This design was run with modified .lib files in place of the original ASAP7 PDK's. Gate delays, capacitances and power were changed (see the excerpt below), so these are not the results of the original ASAP7. The PDK's .lef, .gds and wire RC files are unchanged.

[config.mk]
export PLATFORM = asap7
export DESIGN_NAME = addsub_unit
export DESIGN_NICKNAME = d
export VERILOG_FILES = /design/src/rtl/alu_pkg.sv /design/src/rtl/addsub_core.sv /design/src/rtl/addsub_unit.sv
export SDC_FILE = /design/constraint.sdc
export NUM_CORES = 1
export LEC_CHECK = 0
export ABC_AREA = 1
export BUFFER_PORTS_ARGS = -buffer_cell BUFx2_ASAP7_75t_R
export CAP_MARGIN = 20
export CORE_MARGIN = 3
export CORE_UTILIZATION = 30
export CORNER = WC
export DETAILED_ROUTE_END_ITERATION = 7
export SYNTH_ARGS = -nofsm -noshare
export SYNTH_HDL_FRONTEND = slang
export SYNTH_SLANG_ARGS = --single-unit
export WC_NLDM_LIB_FILES = /design/modified/asap7sc7p5t_AO_RVT_SS_nldm_211120.lib /design/modified/asap7sc7p5t_INVBUF_RVT_SS_nldm_220122.lib /design/modified/asap7sc7p5t_OA_RVT_SS_nldm_211120.lib /design/modified/asap7sc7p5t_SIMPLE_RVT_SS_nldm_211120.lib /design/modified/asap7sc7p5t_SEQ_RVT_SS_nldm_220123.lib
[constraint.sdc]
# times in ps, capacitances in fF
create_clock -name clk_i -period 450 [get_ports clk_i]
set_input_delay 90 -clock clk_i [delete_from_list [all_inputs] [get_ports clk_i]]
set_output_delay 90 -clock clk_i [all_outputs]
set_load 2 [all_outputs]
[src/rtl/alu_pkg.sv]
// Shared types and helpers for the add/subtract unit: operation codes, handshake states,
// and the signed saturation bound generator.
package alu_pkg;

  typedef enum logic [1:0] {
    OP_ADD = 2'd0,
    OP_SUB = 2'd1,
    OP_ACC = 2'd2,
    OP_LDA = 2'd3
  } op_e;

  typedef enum logic {
    ST_EMPTY = 1'b0,
    ST_FULL  = 1'b1
  } state_e;

  localparam int unsigned SAT_MAX_W = 64;

  // Most negative value when sign=1, most positive when sign=0, for a width-bit word.
  function automatic logic [SAT_MAX_W-1:0] sat_value(input logic sign, input int unsigned width);
    logic [SAT_MAX_W-1:0] msb;
    msb = SAT_MAX_W'(1) << (width - 1);
    return sign ? msb : (msb - SAT_MAX_W'(1));
  endfunction

endpackage

[src/rtl/addsub_core.sv]
// Combinational WIDTH-bit adder; inv=1 turns it into a two's complement subtractor.
// cout is the raw carry (NOT borrow when subtracting); ovf is signed overflow.
module addsub_core #(
  parameter int unsigned WIDTH = 8
) (
  input  logic [WIDTH-1:0] a,
  input  logic [WIDTH-1:0] b,
  input  logic             inv,
  output logic [WIDTH-1:0] sum,
  output logic             cout,
  output logic             ovf
);

  logic [WIDTH-1:0] b_x;
  logic [WIDTH:0]   full;

  assign b_x  = b ^ {WIDTH{inv}};
  assign full = {1'b0, a} + {1'b0, b_x} + {{WIDTH{1'b0}}, inv};
  assign sum  = full[WIDTH-1:0];
  assign cout = full[WIDTH];
  assign ovf  = (a[WIDTH-1] == b_x[WIDTH-1]) && (full[WIDTH-1] != a[WIDTH-1]);

endmodule

[src/rtl/addsub_unit.sv]
// Registered add/sub/accumulate unit, 1-cycle latency, single output register with valid/ready;
// in_ready_o drops only while a result is held and not being taken.
module addsub_unit
  import alu_pkg::*;
#(
  parameter int unsigned WIDTH    = 8,
  parameter bit          SATURATE = 1'b0
) (
  input  logic             clk_i,
  input  logic             rst_ni,
  input  logic             in_valid_i,
  output logic             in_ready_o,
  input  op_e              op_i,
  input  logic [WIDTH-1:0] a_i,
  input  logic [WIDTH-1:0] b_i,
  output logic             out_valid_o,
  input  logic             out_ready_i,
  output logic [WIDTH-1:0] result_o,
  output logic             carry_o,
  output logic             ovf_o,
  output logic             zero_o,
  output logic [WIDTH-1:0] acc_o
);

  state_e           state_q, state_d;
  logic [WIDTH-1:0] result_q, acc_q;
  logic             carry_q, ovf_q;

  logic [WIDTH-1:0] core_a, core_b, core_sum, sat_val;
  logic             core_inv, core_cout, core_ovf;
  logic [WIDTH-1:0] res_d;
  logic             carry_d, ovf_d;
  logic             accept, consume;

  assign out_valid_o = (state_q == ST_FULL);
  assign in_ready_o  = !out_valid_o || out_ready_i;
  assign accept      = in_valid_i && in_ready_o;
  assign consume     = out_valid_o && out_ready_i;

  // OP_ACC reuses the single adder with the accumulator on the A side.
  always_comb begin
    core_a   = a_i;
    core_b   = b_i;
    core_inv = 1'b0;
    case (op_i)
      OP_SUB:  core_inv = 1'b1;
      OP_ACC: begin
        core_a = acc_q;
        core_b = a_i;
      end
      default: ;
    endcase
  end

  addsub_core #(.WIDTH(WIDTH)) u_core (
    .a    (core_a),
    .b    (core_b),
    .inv  (core_inv),
    .sum  (core_sum),
    .cout (core_cout),
    .ovf  (core_ovf)
  );

  // On overflow the true result has the sign of operand A.
  assign sat_val = WIDTH'(sat_value(core_a[WIDTH-1], WIDTH));

  always_comb begin
    res_d   = core_sum;
    carry_d = core_cout;
    ovf_d   = core_ovf;
    if (op_i == OP_LDA) begin
      res_d   = a_i;
      carry_d = 1'b0;
      ovf_d   = 1'b0;
    end else if (SATURATE && core_ovf) begin
      res_d = sat_val;
    end
  end

  always_comb begin
    state_d = state_q;
    case (state_q)
      ST_EMPTY: if (accept) state_d = ST_FULL;
      ST_FULL:  if (consume && !accept) state_d = ST_EMPTY;
      default:  state_d = ST_EMPTY;
    endcase
  end

  always_ff @(posedge clk_i) begin
    if (!rst_ni) begin
      state_q  <= ST_EMPTY;
      result_q <= '0;
      carry_q  <= 1'b0;
      ovf_q    <= 1'b0;
      acc_q    <= '0;
    end else begin
      state_q <= state_d;
      if (accept) begin
        result_q <= res_d;
        carry_q  <= carry_d;
        ovf_q    <= ovf_d;
        if (op_i == OP_ACC || op_i == OP_LDA) acc_q <= res_d;
      end
    end
  end

  assign result_o = result_q;
  assign carry_o  = carry_q;
  assign ovf_o    = ovf_q;
  assign zero_o   = (result_q == '0);
  assign acc_o    = acc_q;

endmodule

[asap7_excerpts/config.mk]
# From asap7/config.mk (excerpt)
# A value set with ?= is a default, which the design's own settings replace.
export DONT_USE_CELLS          = *x1p*_ASAP7* *xp*_ASAP7*
export DONT_USE_CELLS          += SDF* ICG*
export IO_PLACER_H             ?= M4
export IO_PLACER_V             ?= M5
export MIN_ROUTING_LAYER       ?= M2
export MIN_CLK_ROUTING_LAYER   ?= M4
export MAX_ROUTING_LAYER       ?= M7
[asap7_excerpts/tech.lef]
# From asap7/lef/asap7_tech_1x_201209.lef (excerpt)
LAYER M2
  TYPE ROUTING ;
  DIRECTION HORIZONTAL ;
  WIDTH 0.018 ;
  PITCH 0.045 0.036 ;
END M2
LAYER M3
  TYPE ROUTING ;
  DIRECTION VERTICAL ;
  PITCH 0.036 ;
  WIDTH 0.018 ;
END M3
LAYER M4
  TYPE ROUTING ;
  DIRECTION HORIZONTAL ;
  PITCH 0.048 ;
  WIDTH 0.024 ;
END M4
LAYER M5
  TYPE ROUTING ;
  DIRECTION VERTICAL ;
  PITCH 0.048 ;
  WIDTH 0.024 ;
END M5
LAYER M6
  TYPE ROUTING ;
  DIRECTION HORIZONTAL ;
  PITCH 0.064 ;
  WIDTH 0.032 ;
END M6
LAYER M7
  TYPE ROUTING ;
  DIRECTION VERTICAL ;
  PITCH 0.064 ;
  WIDTH 0.032 ;
  TYPE ROUTING ;
  DIRECTION VERTICAL ;
END M7
# From asap7/lef/asap7sc7p5t_28_R_1x_220121a.lef (excerpt)
SITE asap7sc7p5t
  CLASS CORE ;
  SIZE 0.054 BY 0.270 ;
END asap7sc7p5t
[asap7_excerpts/setRC.tcl]
# From asap7/setRC.tcl (excerpt)
# kohm/um and fF/um, for estimates until the routed wires are extracted.
set_layer_rc -layer M2 -resistance 4.62311E-02 -capacitance 1.84542E-01
set_layer_rc -layer M3 -resistance 3.63251E-02 -capacitance 1.53955E-01
set_layer_rc -layer M4 -resistance 2.03083E-02 -capacitance 1.89434E-01
set_layer_rc -layer M5 -resistance 1.93005E-02 -capacitance 1.71593E-01
set_layer_rc -layer M6 -resistance 1.18619E-02 -capacitance 1.76146E-01
set_layer_rc -layer M7 -resistance 1.25311E-02 -capacitance 1.47030E-01
set_wire_rc -signal -resistance 3.23151E-02 -capacitance 1.73323E-01
set_wire_rc -clock -resistance 5.13971E-02 -capacitance 1.44549E-01
[asap7_excerpts/modified/cells.lib]
/* modified .lib: these are not the original PDK's values */
/* Excerpt of the modified library that the flow read. Cells: for some kinds of gate, the type with
   the most instances after synthesis of the first run. Some cells of the worst setup path after
   synthesis of the first run are included. Delay tables are given for some arcs of that path, cut
   to the rows and columns near its slews and loads. Of an arc's conditions, only those that set its
   delay on the path are kept. Further tables are examples, with their first few index points only.
   All files have the units and conditions of the first. Everything else is left out. */
/* /design/modified/asap7sc7p5t_AO_RVT_SS_nldm_211120.lib (modified) */
library (asap7sc7p5t_AO_RVT_SS_nldm_211120) {
  delay_model : table_lookup;
  capacitive_load_unit (1,ff);
  leakage_power_unit : "1pW";
  time_unit : "1ps";
  voltage_unit : "1V";
  input_threshold_pct_fall : 50;
  input_threshold_pct_rise : 50;
  nom_voltage : 0.63;
  output_threshold_pct_fall : 50;
  output_threshold_pct_rise : 50;
  slew_lower_threshold_pct_fall : 10;
  slew_lower_threshold_pct_rise : 10;
  slew_upper_threshold_pct_fall : 90;
  slew_upper_threshold_pct_rise : 90;
  lu_table_template (delay_template_7x7_x1) {
    variable_1 : input_net_transition;
    variable_2 : total_output_net_capacitance;
  }
  cell (AO21x1_ASAP7_75t_R) {
    area : 0.08748;
    leakage_power () {
      value : 3270.92;
    }
    pin (Y) {
      direction : output;
      function : "(A1 * A2) + (B)";
      timing () {
        related_pin : "A1";
        timing_sense : positive_unate;
        timing_type : combinational;
        cell_rise (delay_template_7x7_x1) {
          index_1 ("5, 10");
          index_2 ("0.72, 1.44");
          values ( \
            "18.6431, 22.6102", \
            "19.5971, 23.5666" \
          );
        }
      }
    }
    pin (A1) {
      direction : input;
      capacitance : 0.735744;
    }
    pin (A2) {
      direction : input;
      capacitance : 0.7554;
    }
    pin (B) {
      direction : input;
      capacitance : 0.756672;
    }
  }
}
/* /design/modified/asap7sc7p5t_INVBUF_RVT_SS_nldm_220122.lib (modified) */
library (asap7sc7p5t_INVBUF_RVT_SS_nldm_211120) {
  lu_table_template (delay_template_7x7_x1) {
    variable_1 : input_net_transition;
    variable_2 : total_output_net_capacitance;
  }
  cell (BUFx6f_ASAP7_75t_R) {
    area : 0.1458;
    leakage_power () {
      value : 7128.71;
    }
    pin (Y) {
      direction : output;
      function : "A";
      timing () {
        related_pin : "A";
        timing_sense : positive_unate;
        timing_type : combinational;
        cell_fall (delay_template_7x7_x1) {
          index_1 ("5, 10");
          index_2 ("2.88, 5.76, 11.52");
          values ( \
            "15.7012, 17.9671, 21.7411", \
            "16.9678, 19.1909, 22.932" \
          );
        }
      }
    }
    pin (A) {
      direction : input;
      capacitance : 1.1752;
    }
  }
  cell (INVx1_ASAP7_75t_R) {
    area : 0.04374;
    leakage_power () {
      value : 700.086;
    }
    pin (Y) {
      direction : output;
      function : "!A";
      timing () {
        related_pin : "A";
        timing_sense : negative_unate;
        timing_type : combinational;
        cell_fall (delay_template_7x7_x1) {
          index_1 ("10, 20, 40");
          index_2 ("1.44, 2.88");
          values ( \
            "10.1062, 15.3835", \
            "12.9474, 18.194", \
            "17.6501, 23.9431" \
          );
        }
      }
    }
    pin (A) {
      direction : input;
      capacitance : 0.758183;
    }
  }
}
/* /design/modified/asap7sc7p5t_OA_RVT_SS_nldm_211120.lib (modified) */
library (asap7sc7p5t_OA_RVT_SS_nldm_211120) {
  lu_table_template (delay_template_7x7_x1) {
    variable_1 : input_net_transition;
    variable_2 : total_output_net_capacitance;
  }
  cell (OA21x2_ASAP7_75t_R) {
    area : 0.10206;
    leakage_power () {
      value : 2894.99;
    }
    pin (Y) {
      direction : output;
      function : "(A1 * B) + (A2 * B)";
      timing () {
        related_pin : "B";
        timing_sense : positive_unate;
        timing_type : combinational;
        when : "(A1 * !A2)";
        cell_rise (delay_template_7x7_x1) {
          index_1 ("5, 10, 20");
          index_2 ("1.44, 2.88");
          values ( \
            "27.2961, 32.3535", \
            "28.4798, 33.5107", \
            "30.6571, 35.6977" \
          );
        }
      }
    }
    pin (A1) {
      direction : input;
      capacitance : 0.589956;
    }
    pin (A2) {
      direction : input;
      capacitance : 0.624363;
    }
    pin (B) {
      direction : input;
      capacitance : 0.611349;
    }
  }
}
/* /design/modified/asap7sc7p5t_SIMPLE_RVT_SS_nldm_211120.lib (modified) */
library (asap7sc7p5t_SIMPLE_RVT_SS_nldm_211120) {
  lu_table_template (delay_template_7x7_x1) {
    variable_1 : input_net_transition;
    variable_2 : total_output_net_capacitance;
  }
  power_lut_template (power_template_7x7_x1) {
    variable_1 : input_transition_time;
    variable_2 : total_output_net_capacitance;
  }
  cell (AND2x2_ASAP7_75t_R) {
    area : 0.08748;
    leakage_power () {
      value : 3749.04;
    }
    pin (Y) {
      direction : output;
      function : "(A * B)";
      timing () {
        related_pin : "A";
        timing_sense : positive_unate;
        timing_type : combinational;
        cell_rise (delay_template_7x7_x1) {
          index_1 ("5, 10");
          index_2 ("1.44, 2.88");
          values ( \
            "26.3484, 31.6315", \
            "27.6761, 32.9567" \
          );
        }
      }
    }
    pin (A) {
      direction : input;
      capacitance : 0.456446;
    }
    pin (B) {
      direction : input;
      capacitance : 0.500196;
    }
  }
  cell (FAx1_ASAP7_75t_R) {
    area : 0.20412;
    leakage_power () {
      value : 4023.7;
    }
    pin (CON) {
      direction : output;
      function : "(!A * !B) + (!A * !CI) + (!B * !CI)";
      timing () {
        related_pin : "A";
        timing_sense : negative_unate;
        timing_type : combinational;
        when : "(B * !CI)";
        cell_rise (delay_template_7x7_x1) {
          index_1 ("10, 20, 40");
          index_2 ("2.88, 5.76, 11.52");
          values ( \
            "36.2646, 59.0552, 104.56", \
            "38.1311, 60.9514, 106.44", \
            "41.4854, 64.3833, 109.814" \
          );
        }
      }
    }
    pin (SN) {
      direction : output;
      function : "(A * B * !CI) + (A * !B * CI) + (!A * B * CI) + (!A * !B * !CI)";
    }
    pin (A) {
      direction : input;
      capacitance : 1.95045;
    }
    pin (B) {
      direction : input;
      capacitance : 2.13413;
    }
    pin (CI) {
      direction : input;
      capacitance : 1.61948;
    }
  }
  cell (NAND2x1_ASAP7_75t_R) {
    area : 0.08748;
    leakage_power () {
      value : 1162.69;
    }
    pin (Y) {
      direction : output;
      function : "(!A) + (!B)";
      timing () {
        related_pin : "A";
        timing_sense : negative_unate;
        timing_type : combinational;
        cell_rise (delay_template_7x7_x1) {
          index_1 ("20, 40, 80");
          index_2 ("0.72, 1.44, 2.88");
          values ( \
            "13.0062, 16.0773, 22.1004", \
            "17.3103, 20.8275, 26.9551", \
            "23.3723, 28.1727, 36.0469" \
          );
        }
      }
      internal_power () {
        related_pin : "B";
        rise_power (power_template_7x7_x1) {
          index_1 ("5, 10");
          index_2 ("0.72, 1.44, 2.88");
          values ( \
            "0.108384, 0.111774, 0.11424", \
            "0.103932, 0.108177, 0.111117" \
          );
        }
      }
    }
    pin (A) {
      direction : input;
      capacitance : 0.934148;
    }
    pin (B) {
      direction : input;
      capacitance : 0.933688;
    }
  }
  cell (NOR2x1_ASAP7_75t_R) {
    area : 0.08748;
    leakage_power () {
      value : 1406.63;
    }
    pin (Y) {
      direction : output;
      function : "(!A * !B)";
      timing () {
        related_pin : "A";
        timing_sense : negative_unate;
        timing_type : combinational;
        cell_rise (delay_template_7x7_x1) {
          index_1 ("5, 10, 20");
          index_2 ("2.88, 5.76");
          values ( \
            "17.232, 28.585", \
            "18.2887, 29.657", \
            "20.097, 31.4698" \
          );
        }
      }
    }
    pin (A) {
      direction : input;
      capacitance : 1.25987;
    }
    pin (B) {
      direction : input;
      capacitance : 1.28058;
    }
  }
  cell (OR3x1_ASAP7_75t_R) {
    area : 0.08748;
    leakage_power () {
      value : 1309.9;
    }
    pin (Y) {
      direction : output;
      function : "(A) + (B) + (C)";
      timing () {
        related_pin : "A";
        timing_sense : positive_unate;
        timing_type : combinational;
        cell_rise (delay_template_7x7_x1) {
          index_1 ("5, 10, 20");
          index_2 ("0.72, 1.44");
          values ( \
            "11.1655, 13.9941", \
            "12.1777, 15.0202", \
            "14.1963, 17.0238" \
          );
        }
      }
    }
    pin (A) {
      direction : input;
      capacitance : 0.631556;
    }
    pin (B) {
      direction : input;
      capacitance : 0.587538;
    }
    pin (C) {
      direction : input;
      capacitance : 0.588138;
    }
  }
  cell (XOR2x2_ASAP7_75t_R) {
    area : 0.16038;
    leakage_power () {
      value : 5727.26;
    }
    pin (Y) {
      direction : output;
      function : "(A * !B) + (!A * B)";
      timing () {
        related_pin : "B";
        timing_sense : negative_unate;
        timing_type : combinational;
        when : "A";
        cell_rise (delay_template_7x7_x1) {
          index_1 ("20, 40");
          index_2 ("1.44, 2.88, 5.76");
          values ( \
            "28.2446, 31.4156, 36.8745", \
            "31.7646, 34.9269, 40.3949" \
          );
        }
      }
      internal_power () {
        related_pin : "B";
        when : "!A";
        rise_power (power_template_7x7_x1) {
          index_1 ("5, 10");
          index_2 ("1.44, 2.88, 5.76");
          values ( \
            "0.150276, 0.154872, 0.160038", \
            "0.149353, 0.153764, 0.158972" \
          );
        }
      }
    }
    pin (A) {
      direction : input;
      capacitance : 0.881145;
    }
    pin (B) {
      direction : input;
      capacitance : 0.937202;
    }
  }
}
/* /design/modified/asap7sc7p5t_SEQ_RVT_SS_nldm_220123.lib (modified) */
library (asap7sc7p5t_SEQ_RVT_SS_nldm_220123) {
  lu_table_template (delay_template_7x7) {
    variable_1 : input_net_transition;
    variable_2 : total_output_net_capacitance;
  }
  power_lut_template (passive_power_template_7x1) {
    variable_1 : input_transition_time;
  }
  cell (DFFHQNx1_ASAP7_75t_R) {
    area : 0.2916;
    leakage_power () {
      value : 3211.2;
    }
    pin (QN) {
      direction : output;
      function : "IQN";
      timing () {
        related_pin : "CLK";
        timing_sense : non_unate;
        timing_type : rising_edge;
        cell_rise (delay_template_7x7) {
          index_1 ("5, 10, 20");
          index_2 ("0.72, 1.44");
          values ( \
            "64.071, 71.1773", \
            "65.7515, 72.8529", \
            "69.1741, 76.271" \
          );
        }
      }
    }
    pin (CLK) {
      direction : input;
      capacitance : 0.415373;
      internal_power () {
        when : "(!D * !QN)";
        fall_power (passive_power_template_7x1) {
          index_1 ("5, 10, 20");
          values ( \
            "0.320424, 0.318931, 0.316022" \
          );
        }
      }
    }
    pin (D) {
      direction : input;
      capacitance : 0.487995;
    }
    ff (IQN,IQNN) {
      clocked_on : "CLK";
      next_state : "!D";
    }
  }
}
The following results are with the modified .lib, not the original.
======== Use of the excerpt's cells after synthesis of the first run ========
instances and area
  cell type         count  total area (um^2)
  NAND2x1           50     4.374
  INVx1             31     1.356
  AO21x1            27     2.362
  NOR2x1            21     1.837
  DFFHQNx1          19     5.540
  XOR2x2            18     2.887
  OA21x2            5      0.510
  BUFx6f            4      0.583
  OR3x1             3      0.262
  AND2x2            2      0.175
  FAx1              1      0.204
  other types (20)  63     8.136
  total             244    28.227

======== Cell delays on the worst setup path before layout of the first run ========
OpenSTA, ideal clock, no wires.
launch
  kind .................................... input-to-reg
  arrival at the input port ............... 90.0 ps
arcs
  cell type  timing arc  edge in and out  input slew (ps)  output load (fF)  arc delay (ps)
  BUFx6f     A->Y        fall->fall       0.0              9.49              19.2
  NOR2x1     A->Y        fall->rise       15.5             4.03              23.8
  INVx3      A->Y        rise->fall       39.1             7.67              21.9
  XOR2x2     B->Y        fall->rise       24.8             2.85              32.2
  INVx1      A->Y        rise->fall       15.7             1.95              13.6
  FAx1       A->CON      fall->rise       17.2             3.72              44.2
  FAx1       CON->SN     rise->fall       83.5             0.90              21.5
  NAND2x1    A->Y        fall->rise       28.6             0.61              14.4
  OA21x2     B->Y        rise->rise       14.9             1.14              28.5
  OA21x2     A2->Y       rise->rise       15.4             0.61              25.8
  OA21x2     B->Y        rise->rise       13.1             0.49              25.8
end of the path
  data arrival time ....................... 360.9 ps
  required time ........................... 424.2 ps
  path slack .............................. 63.3 ps

The following results are with the modified .lib, not the original.
==> impl_metrics.tcl, run 1 <==
set metrics [dict create \
    slew_headroom_pct 41.6 \
    synth.largest_area_cell "DFFHQNx1" \
    dieArea_um2 246 \
    first_pass_iters 4 \
    clkTransAtPathRegs_ps 32 \
    ctsHoldBuffers 0 \
    synth.area.top_cells "DFFHQNx1 20%, NAND2x1 15%, XOR2x2 10%" \
    vias 1976 \
    cp_slowest_stage_delay_ps 71 \
    drive_gt1_share_pct 36.0 \
    max_freq_mhz 2610 \
    finalSetupTns_ps 0 \
    totalWireLength_um 618 \
    worstRegToRegCells 10 \
    whs_path_depth 2 \
    pwr_density_cell_nw_per_um2 4670 \
    path_max_fanout 9 \
    drtIter0Drc 42 \
    critPathLaunchType "input port" \
    fin_cells 359 \
    core-area_um2 91.3 \
    drc 0 \
    finalHoldViolations 0 \
    grt_setup_unrepaired "false" \
    yosys_warnings 1 \
    clock-skew-final_ps 5.07 \
    start_util_pct 30.9 \
    synth_top_area_share_pct 19.6 \
    floorplan.rows 35 \
    htreeDepth 1 \
    slowest_stage "FAx1" \
    placedCellCount 355 \
    drv_slew 0 \
    ir_drop_mv 1.46 \
    clock-sinks 19 \
    outcome "completed" \
    cts_root_buffer "BUFx2" \
    r2r_end "acc_o[1]$_SDFFE_PN0P_" \
    worstMarginPinSlew_ps 187 \
    cts_tree "done" \
    syn_avg_cell_area_um2 0.116 \
    worst_path_most_repeated_cell "OA21x2" \
    reg2reg_slack_ps 97 \
    final_area_um2 33.2 \
    ioPinCount 43 \
    grt_pass1_wl_um 969 \
    cts_setup_buffers 0 \
    worstHoldEndpoint "out_valid_o$_SDFF_PN0_" \
    synth_cell_types 31 \
    nets 313 \
    hold_ws_ps 64.7 \
    total_leakage_power_nw 447 \
    cts_buffer_depth 2 \
    total_power_mw 0.155 \
    arrival_ps 412 \
    overflow 0 \
    path_delay_family "buffers and inverters" \
    seq_area_frac_synth_pct 19.6 \
    place_hpwl_um 555 \
    cts.repair.resized 0 \
    cap_violations 0 \
    worstReg2RegStart "acc_o[0]$_SDFFE_PN0P_" \
    numCtsBuffers 3 \
    cp.required_ps 478 \
    critPathBufInv 4 \
    cp-end-kind "flip-flop" \
    placed_cell_area_um2 32.8 \
    ys_seq_elements 19 \
    wl_m2_um 237 \
    synth_cells 244 \
    synth_nets 267 \
    m3_length_um 253 \
    area_delta_synth_final_pct 17.6 \
    synth_area_um2 28.2 \
    diodes 0 \
    setup_viol 0 \
    crit_type "in2reg" \
    antenna_left 0 \
    die_x_um 15.7 \
    wire_per_inst_um 1.72 \
    vias_per_cell 5.50 \
    port-buffer-count 42 \
    grt_pass1_vias 1909 \
    fin_crit_sh_pct 85.2 \
    clock_latency_ps 45 \
    gp_congestion 0.549 \
    wl_m4_um 82 \
    fp.dieH_um 15.7 \
    track_usage_pct 3.06 \
    grt_max_degree 17 \
    crit_chain "BUFx2, INVx3, BUFx2, NAND3x1, NAND2x1, XOR2x2, INVx1, FAx1, NAND2x1, OA21x2, OA21x2, OA21x2" \
    hold_start "rst_ni" \
    fin_crit_ps 384 \
    hold_path.class "in2reg" \
]
[where the power goes]
group          internal [mW]  switching, mW  total [mW]
registers             0.0319        0.00372      0.0356
clock network         0.0146         0.0120      0.0265
logic                 0.0387         0.0537      0.0928
total                 0.0851         0.0694       0.155
[per-layer routing]
metal	vias up	part of all wire [%]	track usage [%]
M4	24	13	1.89
M1	846	-	-
M7	-	0	0
M5	0	7.3	1.37
M2	1022	38	6.69
M6	0	0	0
M3	84	41	5.14
[stage by stage]
step	util, %	setup WS, ps
after floorplan	-	63.3
after global placement	35.9	13.0
after detailed placement	35.9	9.38
after CTS	36.3	64.2
after global routing	36.3	55.2
final	36.3	66.4
[area by class of cell]
class / instances / area (um^2)
Fill cell: 490 / 58.1
Clock buffer: 4 / 0.423
Multi-Input combinational cell: 183 / 20.0
Sequential cell: 19 / 5.54
Timing Repair Buffer: 49 / 3.59
Inverter: 34 / 1.56
Tap cell: 70 / 2.04
[layout by cell type, fill, tap and decap left out, drive strengths merged, types with 3 or more instances in the layout]
master	synthesis	final
XNOR2	3	3
AOI21	17	17
XOR2	20	20
AO21	28	28
DFFHQN	19	19
OA21	5	5
OR3	3	3
NAND3	7	7
NAND2	64	64
BUF	8	53
NOR2	22	22
INV	34	34
[synthesized netlist by cell type]
cell and n:
AND2x2 2, AND3x1 2, AND4x1 1, AND5x1 1, AO21x1 27, AO21x2 1, AOI21x1 17, BUFx12f 1
BUFx2 2, BUFx3 1, BUFx6f 4, DFFHQNx1 19, FAx1 1, INVx1 31, INVx2 1, INVx3 2
MAJx2 1, NAND2x1 50, NAND2x2 14, NAND3x1 7, NOR2x1 21, NOR2x2 1, NOR3x1 1, OA211x2 1
OA21x2 5, OAI21x1 2, OR2x2 2, OR3x1 3, XNOR2x2 3, XOR2x1 2, XOR2x2 18
[cells by family (layout without fill, tap and decap cells)]
family	count (synthesis)	in the layout	synth area share, %
and+or+nand+nor	105	105	37.9
AOI/OAI and AO/OA	53	53	18.8
buffers and inverters	42	87	9.35
adders and majority gates	2	2	1.19
xor gates and xnor gates	23	23	13.2
DFF	19	19	19.6
[state kept, by name, summed over array words and instances (netlist names)]
name / count
acc_o: 8
result_o: 8
carry_o: 1
out_valid_o: 1
ovf_o: 1
[worst max path at each step]
stage                 start               endpoint  slack [ps]  cells past startpoint
floorplan           op_i[1]  acc_o[1]$_SDFFE_PN0P_          63                     10
global placement    op_i[0]  acc_o[1]$_SDFFE_PN0P_          13                     12
detailed placement  op_i[0]  acc_o[1]$_SDFFE_PN0P_           9                     12
CTS                 op_i[0]  acc_o[1]$_SDFFE_PN0P_          64                     12
global route        op_i[0]  acc_o[1]$_SDFFE_PN0P_          55                     12
finish              op_i[0]  acc_o[1]$_SDFFE_PN0P_          66                     12
No activity file was read; power rests on OpenSTA's default activity.
==> inputs of run 2 (changes only) <==
--- a/config.mk
+++ b/config.mk
@@ -12,6 +12,7 @@
 export CORE_UTILIZATION = 30
 export CORNER = WC
 export DETAILED_ROUTE_END_ITERATION = 7
+export MAX_ROUTING_LAYER = M5
 export SYNTH_ARGS = -nofsm -noshare
 export SYNTH_HDL_FRONTEND = slang
 export SYNTH_SLANG_ARGS = --single-unit
The following results are with the modified .lib, not the original.
==> impl_metrics.tcl, run 2 (synthesized netlist as in run 1, its figures left out) <==
set metrics [dict create \
    grt_pass1_vias 1925 \
    post-place-ws_ps 8.89 \
    arrival_ps 415 \
    final_util_pct 36.2 \
    crit_type "in2reg" \
    ctsHoldBuffers 0 \
    grt_pass1_wl_um 976 \
    use_m2_pct 6.62 \
    vias_per_cell 5.55 \
    overflow 0 \
    regArea_um2 5.54 \
    nets 313 \
    vias 1991 \
    worst_slack_ps 61.4 \
    wire_per_inst_um 1.76 \
    dieArea_um2 246 \
    worstRegToRegCells 10 \
    worst_path_most_repeated_cell "OA21x2" \
    totalWireLength_um 631 \
    slowest_stage "FAx1" \
    max_freq_mhz 2570 \
    clkTransAtPathRegs_ps 32 \
    drive_gt1_share_pct 36.0 \
    area_delta_synth_final_pct 17.1 \
    drv_slew 0 \
    pwr_density_cell_nw_per_um2 4480 \
    cp_slowest_stage_delay_ps 72 \
    worstReg2RegStart "acc_o[0]$_SDFFE_PN0P_" \
    core-area_um2 91.3 \
    use_m4_pct 1.88 \
    finalSetupTns_ps 0 \
    antenna_left 0 \
    outcome "completed" \
    final_common_cell "BUFx2" \
    ir_drop_mv 1.11 \
    start_util_pct 30.9 \
    diodes 0 \
    cp-end-kind "flip-flop" \
    drc 0 \
    first_pass_iters 3 \
    cp.required_ps 476 \
    htreeDepth 1 \
    total_leakage_power_nw 443 \
    die_x_um 15.7 \
    clock-sinks 19 \
    startpoint "op_i[0]" \
    path_max_fanout 9 \
    path_delay_family "buffers and inverters" \
    cp-endpoint "acc_o[1]$_SDFFE_PN0P_" \
    cts_buffer_depth 2 \
    grt_setup_unrepaired "false" \
    port-buffer-count 42 \
    critPathLaunchType "input port" \
    busiest_layer "M2" \
    cap_violations 0 \
    placed_cell_area_um2 32.8 \
    crit_chain "BUFx2, INVx3, BUFx2, NAND3x1, NAND2x1, XOR2x2, INVx1, FAx1, NAND2x1, OA21x2, OA21x2, OA21x2" \
    final_cell_mix "52 x BUFx2, 50 x NAND2x1, 31 x INVx1, 27 x AO21x1, 21 x NOR2x1" \
    numCtsBuffers 3 \
    worstMarginPinSlew_ps 188 \
    multi_input_area_um2 20.0 \
    track_usage_pct 3.97 \
    floorplan.rows 35 \
    cts_tree "done" \
    fp.dieH_um 15.7 \
    cts_setup_buffers 0 \
    fin_cells 359 \
    fillers 490 \
    placedCellCount 355 \
    final_area_um2 33.1 \
    gp_congestion 0.611 \
    hold_path.class "in2reg" \
    critPathBufInv 4 \
    grt_use_m3_pct 5.54 \
    cts_root_buffer "BUFx2" \
    place_hpwl_um 561 \
    slew_headroom_pct 41.4 \
    ioPinCount 43 \
    grt_max_degree 17 \
    finalHoldViolations 0 \
    fin_crit_ps 389 \
    r2r_end "acc_o[1]$_SDFFE_PN0P_" \
    reg2reg_slack_ps 94 \
    clock_latency_ps 44 \
    cp.depth 12 \
    drtIter0Drc 26 \
    clock-skew-final_ps 4.22 \
    setup_viol 0 \
    cts.repair.resized 0 \
    fin_crit_sh_pct 86.4 \
]
## run 2: changes by cell type in the layout (fill, tap and decap cells not counted)
cell    change
BUFx2       +1
BUFx10      -1
## run 2: cell type report
cell class	count	share of cell area, %
Multi-Input combinational cell	183	60.6
Sequential cell	19	16.8
Timing Repair Buffer	49	10.8
Tap cell	70	6.17
Inverter	34	4.72
Clock buffer	4	0.882
## run 2: worst min-delay path by stage
stage | from | end | slack, ps | cells after the start
2_1_floorplan | acc_o[0]$_SDFFE_PN0P_ | acc_o[0]$_SDFFE_PN0P_ | 85 | 2
3_3_place_gp | acc_o[0]$_SDFFE_PN0P_ | acc_o[0]$_SDFFE_PN0P_ | 87 | 2
5_1_grt | rst_ni | out_valid_o$_SDFF_PN0_ | 61 | 2
4_1_cts | rst_ni | out_valid_o$_SDFF_PN0_ | 64 | 2
6_report | rst_ni | out_valid_o$_SDFF_PN0_ | 65 | 2
3_5_place_dp | ovf_o$_SDFFE_PN0P_ | ovf_o$_SDFFE_PN0P_ | 88 | 2
## run 2: routing by layer
| layer | part of all wire, % | routed length [um] | vias up |
|---|---|---|---|
| M7 | 0 | 0 | - |
| M6 | 0 | 0 | 0 |
| M5 | 4.4 | 28 | 0 |
| M4 | 11 | 72 | 25 |
| M3 | 43 | 272 | 74 |
| M2 | 41 | 257 | 1044 |
| M1 | - | - | 848 |
## run 2: worst register-to-register path, delay by kind of cell, from the launching register on
| kind | cells | stage delay, ps |
|---|---|---|
| simple gates | 4 | 59 |
| compound gates | 4 | 107 |
| buf+inv | 1 | 20 |
| flops | 1 | 82 |
| fa+ha+maj | 1 | 74 |
## run 2: through the flow
step	hold slack [ps]	power, mW
6_report	64.8	0.148
5_1_grt	60.9	0.155
4_1_cts	64.4	0.150
3_5_place_dp	88.4	0.131
3_3_place_gp	87.2	0.131
2_1_floorplan	85.1	0.115
## run 2: power breakdown
part           total [mW]  internal, mW  switching (mW)
sequential         0.0357        0.0319         0.00379
clock              0.0194       0.00816          0.0113
combinational      0.0931        0.0387          0.0540
==> inputs of run 3 (changes only) <==
--- a/config.mk
+++ b/config.mk
@@ -13,6 +13,7 @@
 export CORNER = WC
 export DETAILED_ROUTE_END_ITERATION = 7
 export MAX_ROUTING_LAYER = M5
+export PLACE_DENSITY = 0.48
 export SYNTH_ARGS = -nofsm -noshare
 export SYNTH_HDL_FRONTEND = slang
 export SYNTH_SLANG_ARGS = --single-unit
The following results are with the modified .lib, not the original.
==> impl_metrics.tcl, run 3 (synthesized netlist as in run 1, its figures left out) <==
set metrics [dict create \
    outcome "completed" \
    cap_violations 0 \
    setup_viol 0 \
    drtIter0Drc 16 \
    critPathLaunchType "input port" \
    finalHoldViolations 0 \
    placed_cell_area_um2 32.9 \
    cp.required_ps 474 \
    floorplan.rows 35 \
    track_usage_pct 4.25 \
    diodes 0 \
    clock_latency_ps 43 \
    crit_chain "BUFx2, INVx3, NAND2x2, BUFx2, NAND2x1, NAND2x1, XOR2x2, NOR2x1, NAND2x1, NAND2x1, NAND2x1, NAND2x1, NOR2x1, XOR2x1, NAND2x1, NAND2x1, AOI21x1" \
    clkTransAtPathRegs_ps 33 \
    place_hpwl_um 582 \
    vias 1939 \
    pwr_density_cell_nw_per_um2 4470 \
    final_common_cell "BUFx2" \
    grt_max_degree 17 \
    vias_per_cell 5.37 \
    clock-sinks 19 \
    first_pass_iters 4 \
    fin_crit_sh_pct 84.3 \
    arrival_ps 403 \
    core-area_um2 91.3 \
    start_util_pct 30.9 \
    cts_setup_buffers 0 \
    drv_slew 0 \
    slew_headroom_pct 41.9 \
    slowest_stage "BUFx2" \
    grt_pass1_vias 1843 \
    wire_per_inst_um 1.83 \
    worstReg2RegStart "acc_o[0]$_SDFFE_PN0P_" \
    final_area_um2 33.2 \
    dieArea_um2 246 \
    hold_path.class "in2reg" \
    cts_buffer_depth 2 \
    grt_use_m3_pct 5.41 \
    grt_pass1_wl_um 1030 \
    nets 315 \
    cts.repair.resized 0 \
    worstHoldEndpoint "out_valid_o$_SDFF_PN0_" \
    ctsHoldBuffers 0 \
    cp_slowest_stage_delay_ps 44 \
    ir_drop_mv 1.44 \
    grt_setup_unrepaired "false" \
    crit_type "in2reg" \
    total_power_mw 0.148 \
    area_delta_synth_final_pct 17.6 \
    worst_path_most_repeated_cell "NAND2x1" \
    overflow 0 \
    totalWireLength_um 660 \
    antenna_left 0 \
    worstMarginPinSlew_ps 186 \
    numCtsBuffers 3 \
    htreeDepth 1 \
    cts_root_buffer "BUFx2" \
    fin_crit_ps 379 \
    worstRegToRegCells 10 \
    cp-end-kind "flip-flop" \
    ioPinCount 43 \
    use_m2_pct 7.92 \
    path_max_fanout 11 \
    whs_path_depth 2 \
    finalSetupTns_ps 0 \
    port-buffer-count 42 \
    fp.dieH_um 15.7 \
    total_leakage_power_nw 445 \
    hold_start "rst_ni" \
    cts_tree "done" \
    drc 0 \
    reg2reg_slack_ps 96 \
    die_x_um 15.7 \
    use_m4_pct 1.84 \
    gp_congestion 0.554 \
    max_freq_mhz 2640 \
    busiest_layer "M2" \
    drive_gt1_share_pct 36.4 \
    r2r_end "acc_o[1]$_SDFFE_PN0P_" \
    final_cell_mix "55 x BUFx2, 50 x NAND2x1, 31 x INVx1, 27 x AO21x1, 21 x NOR2x1" \
    clock-skew-final_ps 3.75 \
]
[run 3: cell types whose count changed in the layout (fill, tap and decap cells not counted), sizes merged]
| cell | before | now |
|---|---|---|
| BUF | 53 | 55 |
[run 3: worst max-delay path by stage]
stage / start / endpoint / slack, ps / depth (start not counted)
finish: op_i[0] / result_o[6]$_SDFFE_PN0P_ / 71 / 17
CTS: op_i[0] / result_o[6]$_SDFFE_PN0P_ / 70 / 17
global placement: op_i[0] / result_o[6]$_SDFFE_PN0P_ / 20 / 17
global route: op_i[0] / result_o[4]$_SDFFE_PN0P_ / 56 / 14
detailed placement: op_i[0] / acc_o[1]$_SDFFE_PN0P_ / 17 / 11
floorplan: op_i[1] / acc_o[1]$_SDFFE_PN0P_ / 63 / 10
[run 3: final cells by class]
type	count	area [um^2]
Multi-Input combinational cell	183	20.0
Clock buffer	4	0.292
Sequential cell	19	5.54
Tap cell	70	2.04
Inverter	34	1.56
Fill cell	509	58.1
Timing Repair Buffer	51	3.72
[run 3: through the flow]
| step | cells | hold WS (ps) | utilization, % | setup slack (ps) |
|---|---|---|---|---|
| 3_3_place_gp | 357 | 88.3 | 36.0 | 20.2 |
| 2_1_floorplan | 244 | 85.1 | - | 63.3 |
| 3_5_place_dp | 357 | 89.2 | 36.0 | 16.6 |
| 5_1_grt | 361 | 60.7 | 36.3 | 56.3 |
| 4_1_cts | 361 | 62.4 | 36.3 | 69.8 |
| 6_report | 361 | 63.5 | 36.3 | 70.7 |
[run 3: worst max-delay path: cells and delay by family]
family	cells	cell delay (ps)
AND/OR/NAND/NOR	11	159
buffers and inverters	3	89
XOR/XNOR	2	47
AO/OA/AOI/OAI	1	14
[run 3: power breakdown]
part | internal (mW) | leakage [nW] | switching (mW)
registers | 0.0319 | 54.0 | 0.00369
logic | 0.0389 | 386 | 0.0540
clock network | 0.00816 | 4.75 | 0.0113
[run 3: per-layer routing]
| metal | share of wire [%] | wire [um] |
|---|---|---|
| M2 | 46 | 303 |
| M3 | 39 | 257 |
| M4 | 12 | 76 |
| M5 | 3.3 | 22 |
| M6 | 0 | 0 |
| M7 | 0 | 0 |
